[src/rtl/pwm_unit.sv]
// Single-channel counter-based PWM generator with double-buffered period and duty.
// Range and value are latched into shadow registers only at a period boundary or while idle.
module pwm_unit #(
  parameter int WIDTH = 8
) (
  input  logic             pwm_clk,
  input  logic             pwm_reset,
  input  logic             pwm_en,
  input  logic [WIDTH-1:0] pwm_value,
  input  logic [WIDTH-1:0] pwm_range,
  output logic             pwm_out,
  output logic             pwm_period
);

  logic             run;
  logic [WIDTH-1:0] cnt;
  logic [WIDTH-1:0] val_sh;
  logic [WIDTH-1:0] rng_sh;
  logic             at_tc;
  logic             active;

  assign at_tc  = (cnt == rng_sh);
  assign active = run & pwm_en;

  // Shadows reload whenever idle or at terminal count, so a new period always
  // starts with the inputs sampled at the edge that begins it.
  always_ff @(posedge pwm_clk or negedge pwm_reset) begin
    if (!pwm_reset) begin
      run    <= 1'b0;
      cnt    <= '0;
      val_sh <= '0;
      rng_sh <= '0;
    end else begin
      run <= pwm_en;
      if (!active) begin
        cnt    <= '0;
        val_sh <= pwm_value;
        rng_sh <= pwm_range;
      end else if (at_tc) begin
        cnt    <= '0;
        val_sh <= pwm_value;
        rng_sh <= pwm_range;
      end else begin
        cnt <= cnt + WIDTH'(1);
      end
    end
  end

  // Register-only decode; val_sh > rng_sh naturally yields 100% duty.
  assign pwm_out    = run & (cnt < val_sh);
  assign pwm_period = run & at_tc;

endmodule

[config.mk]
export PLATFORM = asap7
export DESIGN_NAME = pwm_unit
export DESIGN_NICKNAME = d
export VERILOG_FILES = /design/src/rtl/pwm_unit.sv
export SDC_FILE = /design/constraint.sdc
export NUM_CORES = 1
export LEC_CHECK = 0
export ABC_AREA = 1
export BUFFER_PORTS_ARGS = -buffer_cell BUFx3_ASAP7_75t_R
export CORE_MARGIN = 2
export CORE_UTILIZATION = 55
export CORNER = BC
export DETAILED_ROUTE_END_ITERATION = 7
export PLACE_DENSITY = 0.77
export SKIP_CTS_REPAIR_TIMING = 1
export SLEW_MARGIN = 15
export SYNTH_ARGS = -nofsm -noshare
export SYNTH_HDL_FRONTEND = slang
export SYNTH_SLANG_ARGS = --single-unit
[constraint.sdc]
# times in ps, capacitances in fF
create_clock -name pwm_clk -period 261 [get_ports pwm_clk]
set_input_delay 13.05 -clock pwm_clk [delete_from_list [all_inputs] [get_ports pwm_clk]]
set_output_delay 13.05 -clock pwm_clk [all_outputs]
set_load 1 [all_outputs]
==> impl_metrics.toml, run 1 <==
[outcome]
status = "finished clean"

[place]
place.gp.congestion = 0.517
port_buffers = 20
detailedPlacementHpwl_um = 302

[cts]
max-clock-path-buffers = 2
cts_tree = "done"
cts_num_sinks = 25
clk_pin_slew_ps = 32
cts_root_buffer = "BUFx2_ASAP7_75t_R"
tritoncts.num_buffers = 3
cts_htree_levels = 1
clk-insertion-delay-late_ps = 37

[critical_path]
timing.critical_path.required_ps = 286
bufs_and_invs_on_worst_path = 1
critical-path-top-delay-family = "flip-flops"
timing.critical_path.from_type = "flip-flop"
critical_path.slowest_cell = "DFFASRHQNx1_ASAP7_75t_R"
critical_path_cell_count = 7
crit_path_kind = "flip-flop to flip-flop"
crit_path_max_fanout = 7
crit_path_frequent_cell = "NAND2x1_ASAP7_75t_R"
worst_setup_path_end_kind = "flip-flop"
worstPathCellList = "XOR2x1 -> NOR2x1 -> NAND2x1 -> OAI21x1 -> BUFx3 -> NAND2x1 -> NAND2x2"
timing.critical_path.arrival_ps = 236
reg2reg_slack_ps = 49
ff2ff_path_depth = 7
delay_contributed_by_the_slowest_stage_of_the_critical_path_ps = 67

[power]
power.leakage_nw = 18.4
internal_power_uw = 203
fin_total_pwr_uw = 309
power_per_cell_area_nw_per_um2 = 9290
pwr-share-seq = 0.399
vdd_ir_drop_max_mv = 3.11
clock_power_share = 0.283
power.switching_fraction = 0.341
netSwitchingPower_uw = 105
combPwrFrac = 0.318

[detailed_routing]
topRoutingLayerUsed = "M5"
wl_per_cell_um = 1.27
route.layer.m2.wl_um = 151
drt_pre_antenna_iters = 2
detail_route.iter0.violations = 23
route.final.wire_length_um = 400
routed_wl_m4_um = 29
drc = 0
vias_per_cell = 5.14
route.vias.total = 1619
route.antenna.remaining_nets = 0
routed-wl-m3_um = 197

[synth]
synth-seq-area-share = 0.359
syn_inst = 181
netlist.top_cell.by_area = "DFFASRHQNx1_ASAP7_75t_R"
yosys_warnings = 1
synth.area.top_cells = "DFFASRHQNx1_ASAP7_75t_R, NAND2x1_ASAP7_75t_R, NAND2x2_ASAP7_75t_R"
postSynthAreaPerCell_um2 = 0.146
synthDistinctLibCells = 25
synth.top_cell.area_share = 0.359
synth.cell_area_um2 = 26.4
synth-seq-cells = 25

[cells_and_area]
final_nets = 285
layout-drive-gt1-share = 0.404
synthesis_to_layout_area_growth_pct = 25.7
antenna-diode-count = 0

[global_route]
grt_start_max_net_pins = 26
first_global_vias = 1455
gr-total-overflow = 0
grt_first_pass_wirelength_um = 659
grt_util_all_layers = 0.0412

[timing]
setup_viol = 0
max_slew_margin = 0.742
period_needed_ps = 212
max_clock_freq_mhz = 4730
setup_tns_ps = 0
grt_setup_unrepaired = "no"
finalMaxSlewViolations = 0
final_setup_skew_ps = 3.16
final_min_period_over_clock_period = 0.811
max_slew.worst_pin.slew_ps = 82.7
hold_viol_final = 0

[job]
timing.max_cap.violations = 0

[floorplanning]
die_x_um = 10.9
floorplan_die_area_um2 = 120
initial_utilization = 0.571
core_region_area_um2 = 46.3
rows = 25
die_h_um = 10.9
top_level_ports = 21

[hold_path]
worstHoldPathType = "primary input to asynchronous set/reset pin"
==> power by group through the flow <==
stage | clock network, mW | registers [mW] | logic, mW
2_1_floorplan | 0 | 0.125 | 0.0712
5_1_grt | 0.0925 | 0.124 | 0.103
4_1_cts | 0.0883 | 0.123 | 0.0862
3_5_place_dp | 0 | 0.126 | 0.0860
6_report | 0.0874 | 0.123 | 0.0981
3_3_place_gp | 0 | 0.126 | 0.0854
==> placed cells by master (no fill, tap or decap) <==
master                   Yosys  final
OA21x2_ASAP7_75t_R           1      1
INVx1_ASAP7_75t_R           25     25
BUFx12_ASAP7_75t_R           0      1
BUFx3_ASAP7_75t_R            0     24
AO22x1_ASAP7_75t_R           1      1
AND4x1_ASAP7_75t_R           1      1
OAI21x1_ASAP7_75t_R          5      5
NOR3x1_ASAP7_75t_R           4      4
OR4x1_ASAP7_75t_R            1      1
XOR2x2_ASAP7_75t_R           9      9
AOI22x1_ASAP7_75t_R          1      1
TIEHIx1_ASAP7_75t_R          1     25
BUFx6f_ASAP7_75t_R           5      2
AOI21x1_ASAP7_75t_R          5      5
XOR2x1_ASAP7_75t_R           2      2
AND2x2_ASAP7_75t_R           2      2
AND3x1_ASAP7_75t_R           1      1
NAND2x1_ASAP7_75t_R         37     37
NAND3x1_ASAP7_75t_R          2      2
AO21x1_ASAP7_75t_R           2      2
MAJx2_ASAP7_75t_R            2      2
NAND2x2_ASAP7_75t_R         22     22
XNOR2x2_ASAP7_75t_R          4      4
XNOR2x1_ASAP7_75t_R          5      5
NOR2x1_ASAP7_75t_R          16     16
BUFx2_ASAP7_75t_R            0     40
DFFASRHQNx1_ASAP7_75t_R     25     25
==> layout make-up <==
type	count	area, µm²
sequential	25	9.48
fill	249	13.1
timing repair buffer	63	5.09
inverter	25	1.09
clock buffer	4	0.452
tie	25	1.09
tap	50	1.46
multi-input combinational	123	14.6
==> logic make-up (layout without fill, tap and decap cells) <==
logic type	count (synthesis)	count (layout)	synth area share
AND/OR/NAND/NOR	86	86	0.351
buffers and inverters	32	92	0.0888
flip-flops	25	25	0.359
XOR/XNOR	20	20	0.125
AO/OA/AOI/OAI	15	15	0.0651
adder cells (fa/ha/maj)	2	2	0.00993
other	1	25	0.00165
==> worst paths after layout <==
| path | from | endpoint |
|---|---|---|
| hold reg to reg | val_sh[1]$_DFFE_PN0P_ | val_sh[1]$_DFFE_PN0P_ |
| min in group pwm_clk | pwm_en | run$_DFF_PN0_ |
| max in group asynchronous | pwm_reset | cnt[5]$_DFF_PN0_ |
| setup / recovery | cnt[1]$_DFF_PN0_ | val_sh[6]$_DFFE_PN0P_ |
| hold / removal | pwm_reset | rng_sh[1]$_DFFE_PN0P_ |
| setup reg to reg | cnt[1]$_DFF_PN0_ | val_sh[6]$_DFFE_PN0P_ |
==> state kept, by name (all words and copies together), names as in the netlist <==
register  flops
cnt           8
rng_sh        8
val_sh        8
run           1
==> cells in the mapped netlist <==
cell type / number
BUFx12f_ASAP7_75t_R: 2
OA21x2_ASAP7_75t_R: 1
AND4x1_ASAP7_75t_R: 1
NOR3x1_ASAP7_75t_R: 4
TIEHIx1_ASAP7_75t_R: 1
XNOR2x1_ASAP7_75t_R: 5
AO22x1_ASAP7_75t_R: 1
NAND3x1_ASAP7_75t_R: 2
INVx1_ASAP7_75t_R: 25
XOR2x2_ASAP7_75t_R: 9
AOI22x1_ASAP7_75t_R: 1
OAI21x1_ASAP7_75t_R: 5
AO21x1_ASAP7_75t_R: 2
XNOR2x2_ASAP7_75t_R: 4
NAND2x2_ASAP7_75t_R: 22
AND2x2_ASAP7_75t_R: 2
XOR2x1_ASAP7_75t_R: 2
NAND2x1_ASAP7_75t_R: 37
AOI21x1_ASAP7_75t_R: 5
DFFASRHQNx1_ASAP7_75t_R: 25
BUFx6f_ASAP7_75t_R: 5
NOR2x1_ASAP7_75t_R: 16
AND3x1_ASAP7_75t_R: 1
MAJx2_ASAP7_75t_R: 2
OR4x1_ASAP7_75t_R: 1
==> worst reg2reg max path, stage by stage, from the launching register on <==
cell and delay, ps:
DFFASRHQNx1_ASAP7_75t_R 67, XOR2x1_ASAP7_75t_R 28, NOR2x1_ASAP7_75t_R 11, NAND2x1_ASAP7_75t_R 8, OAI21x1_ASAP7_75t_R 35, BUFx3_ASAP7_75t_R 29, NAND2x1_ASAP7_75t_R 12, NAND2x2_ASAP7_75t_R 10
==> per-stage QoR <==
step	hold WS, ps	utilization	instance area [µm²]	worst slack (ps)	cells
floorplan	-3.85	-	27.5	72.1	205
global placement	14.3	0.650	30.1	57.2	274
detailed placement	14.3	0.650	30.1	56.6	274
CTS	-29.3	0.660	30.5	50.7	278
global route	5.87	0.718	33.2	43.1	315
finish	3.35	0.718	33.2	49.4	315
==> layer usage <==
metal	GRT usage	vias up
M1	-	675
M2	0.0916	874
M3	0.0821	56
M4	0.0112	14
M5	0.0149	0
M6	0	0
M7	0	-
(Power assumes the default switching activity.)
==> inputs of run 2 (changes only) <==
--- a/config.mk
+++ b/config.mk
@@ -5,13 +5,13 @@
 export SDC_FILE = /design/constraint.sdc
 export NUM_CORES = 1
 export LEC_CHECK = 0
-export ABC_AREA = 1
+export ABC_AREA = 0
 export BUFFER_PORTS_ARGS = -buffer_cell BUFx3_ASAP7_75t_R
 export CORE_MARGIN = 2
 export CORE_UTILIZATION = 55
 export CORNER = BC
 export DETAILED_ROUTE_END_ITERATION = 7
-export PLACE_DENSITY = 0.77
+export PLACE_DENSITY = 0.78
 export SKIP_CTS_REPAIR_TIMING = 1
 export SLEW_MARGIN = 15
 export SYNTH_ARGS = -nofsm -noshare
==> constraint.sdc (replaced) <==
# times in ps, capacitances in fF
create_clock -name pwm_clk -period 210 [get_ports pwm_clk]
set_input_delay 10.5 -clock pwm_clk [delete_from_list [all_inputs] [get_ports pwm_clk]]
set_output_delay 10.5 -clock pwm_clk [all_outputs]
set_load 1 [all_outputs]
==> impl_metrics.toml, run 2 <==
[outcome]
status = "finished clean"

[detailed_routing]
detail_route.iter0.violations = 7
drt_pre_antenna_iters = 3
route.vias.total = 1428
route.final.wire_length_um = 384
vias_per_cell = 5.64
route.antenna.remaining_nets = 0
wl_per_cell_um = 1.52
drc = 0

[global_route]
busiest_layer = "M2"
grt.m3_usage = 0.0812
grt_start_max_net_pins = 26
global_route.usage.m4 = 0.0138
grt_util_all_layers = 0.0417
grt.m2_usage = 0.0889
gr-total-overflow = 0
first_global_vias = 1173
grt_first_pass_wirelength_um = 539

[critical_path]
crit_path_frequent_cell = "BUFx3_ASAP7_75t_R"
timing.critical_path.from_type = "flip-flop"
delay_contributed_by_the_slowest_stage_of_the_critical_path_ps = 48
reg2reg_slack_ps = 13
crit_path_kind = "flip-flop to primary output"
crit_path_max_fanout = 4
worstPathCellList = "BUFx3 -> XNOR2x2 -> OA211x2 -> AOI211x1 -> OA21x2 -> BUFx3"
timing.critical_path.required_ps = 200
worst_setup_path_end_kind = "primary output"
timing.critical_path.arrival_ps = 199
critical_path.slowest_cell = "DFFASRHQNx1_ASAP7_75t_R"

[floorplanning]
die_h_um = 9.98
initial_utilization = 0.589
die_x_um = 9.98
floorplan_die_area_um2 = 99.5
core_region_area_um2 = 33.4
top_level_ports = 21
rows = 21

[cts]
cts_htree_levels = 1
max-clock-path-buffers = 2
tritoncts.num_buffers = 3
cts_tree = "done"
clk_pin_slew_ps = 32
cts_num_sinks = 25
cts_root_buffer = "BUFx2_ASAP7_75t_R"
clk-insertion-delay-late_ps = 37

[place]
port_buffers = 20
dp_cells = 208
place.gp.congestion = 0.474
detailedPlacementHpwl_um = 268

[cells_and_area]
finish.cell_count_without_fillers = 253
synthesis_to_layout_area_growth_pct = 37.2
fillerInstances = 151
mostFrequentLayoutCell = "BUFx2_ASAP7_75t_R"
layout-drive-gt1-share = 0.483
biggest_registers_after_layout = "cnt x8, rng_sh x8, val_sh x8"
mostFrequentLayoutCells = "BUFx2_ASAP7_75t_R, BUFx3_ASAP7_75t_R, DFFASRHQNx1_ASAP7_75t_R, TIEHIx1_ASAP7_75t_R, NAND2x1_ASAP7_75t_R"
final_nets = 231
antenna-diode-count = 0

[timing]
fin_hold_ws_ps = 2.42
max_slew_margin = 0.734
setup_viol = 0
final_min_period_over_clock_period = 0.996
grt_setup_unrepaired = "yes"
finalMaxSlewViolations = 0
period_needed_ps = 209
hold_viol_final = 0
final_setup_skew_ps = 3.19
max_clock_freq_mhz = 4780
max_slew.worst_pin.slew_ps = 85.0

[job]
timing.max_cap.violations = 0

[synth]
synth-seq-area-share = 0.482
yosys_warnings = 1
synth-seq-cells = 25
synth.area.top_cells = "DFFASRHQNx1_ASAP7_75t_R, NAND2x1_ASAP7_75t_R, OAI21x1_ASAP7_75t_R"
netlist.top_cell.by_area = "DFFASRHQNx1_ASAP7_75t_R"
synthMostInstantiatedCell = "DFFASRHQNx1_ASAP7_75t_R"
syn_inst = 120
postSynthAreaPerCell_um2 = 0.164
synth.cell_area_um2 = 19.7
synth.top_cell.area_share = 0.482
async_set_reset_flop_share_out_of_synthesis = 1.00
synthTopCellsByCount = "DFFASRHQNx1_ASAP7_75t_R, NAND2x1_ASAP7_75t_R, OAI21x1_ASAP7_75t_R"
synthDistinctLibCells = 28
yosys_most_used_dff = "DFFASRHQNx1_ASAP7_75t_R"

[power]
vdd_ir_drop_max_mv = 8.39
power_per_cell_area_nw_per_um2 = 12700
power.leakage_nw = 14.1

[hold_path]
worstHoldPathType = "primary input to asynchronous set/reset pin"
## run 2: changes by cell type after synthesis, moves of 7 or more
cell	previous run	this run
NAND2x2_ASAP7_75t_R	22	0
NAND2x1_ASAP7_75t_R	37	17
NOR2x1_ASAP7_75t_R	16	0
OAI21x1_ASAP7_75t_R	5	12
INVx1_ASAP7_75t_R	25	9
XOR2x2_ASAP7_75t_R	9	1
## run 2: power breakdown
part,total [mW],internal (mW),switching [mW],leakage (nW)
Sequential,0.151,0.141,0.00979,2.81
Combinational,0.0836,0.0472,0.0364,11.0
Clock,0.108,0.0520,0.0557,0.359
Total,0.342,0.240,0.102,14.1
## run 2: layer usage
layer,vias to the layer above,routed length [µm]
M5,0,17
M6,0,0
M4,18,33
M7,-,0
M2,778,136
M1,546,-
M3,86,197
## run 2: final timing paths
kind                                             from               endpoint  cells after the start
max in group asynchronous                   pwm_reset       cnt[2]$_DFF_PN0_                      3
worst max-delay path                 cnt[6]$_DFF_PN0_                pwm_out                      6
worst max register to register       cnt[6]$_DFF_PN0_  val_sh[2]$_DFFE_PN0P_                      6
min in group pwm_clk                     pwm_value[0]  val_sh[0]$_DFFE_PN0P_                      4
worst min register to register  rng_sh[4]$_DFFE_PN0P_  rng_sh[4]$_DFFE_PN0P_                      1
worst min-delay path                        pwm_reset  rng_sh[1]$_DFFE_PN0P_                      3
## run 2: area by class of cell
cell class	instances	area, µm²	area share
Clock buffer	4	0.452	0.0168
Sequential cell	25	9.48	0.351
Multi-Input combinational cell	79	8.84	0.328
Timing Repair Buffer	69	5.50	0.204
Tie cell	25	1.09	0.0405
Tap cell	42	1.22	0.0454
Inverter	9	0.394	0.0146
## run 2: cells by family (layout without fill, tap and decap cells)
kind of cell | count (synthesis) | after routing | share of synthesized area
and+or+nand+nor | 38 | 38 | 0.180
DFF | 25 | 25 | 0.482
other | 1 | 25 | 0.00223
adders and majority gates | 2 | 2 | 0.0134
xor gates and xnor gates | 12 | 12 | 0.100
AOI/OAI and AO/OA | 27 | 27 | 0.157
buffers and inverters | 15 | 82 | 0.0660
## run 2: per-stage QoR
stage / util / setup WS [ps] / setup TNS (ps) / total power [mW] / cell area (µm²)
after global placement: 0.703 / 21.3 / 0 / 0.220 / 23.5
after floorplan: - / 28.7 / 0 / 0.205 / 20.7
final: 0.808 / 0.782 / 0 / 0.342 / 27.0
after global routing: 0.808 / -4.16 / -4.16 / 0.351 / 27.0
after detailed placement: 0.703 / 20.1 / 0 / 0.221 / 23.5
after CTS: 0.717 / -10.5 / -10.5 / 0.324 / 23.9
## run 2: worst max-delay path, delay by kind of cell (launching register included)
family	cells	cell delay (ps)
AO/OA/AOI/OAI	3	58
XOR/XNOR	1	25
buffers and inverters	2	31
flip-flops	1	48
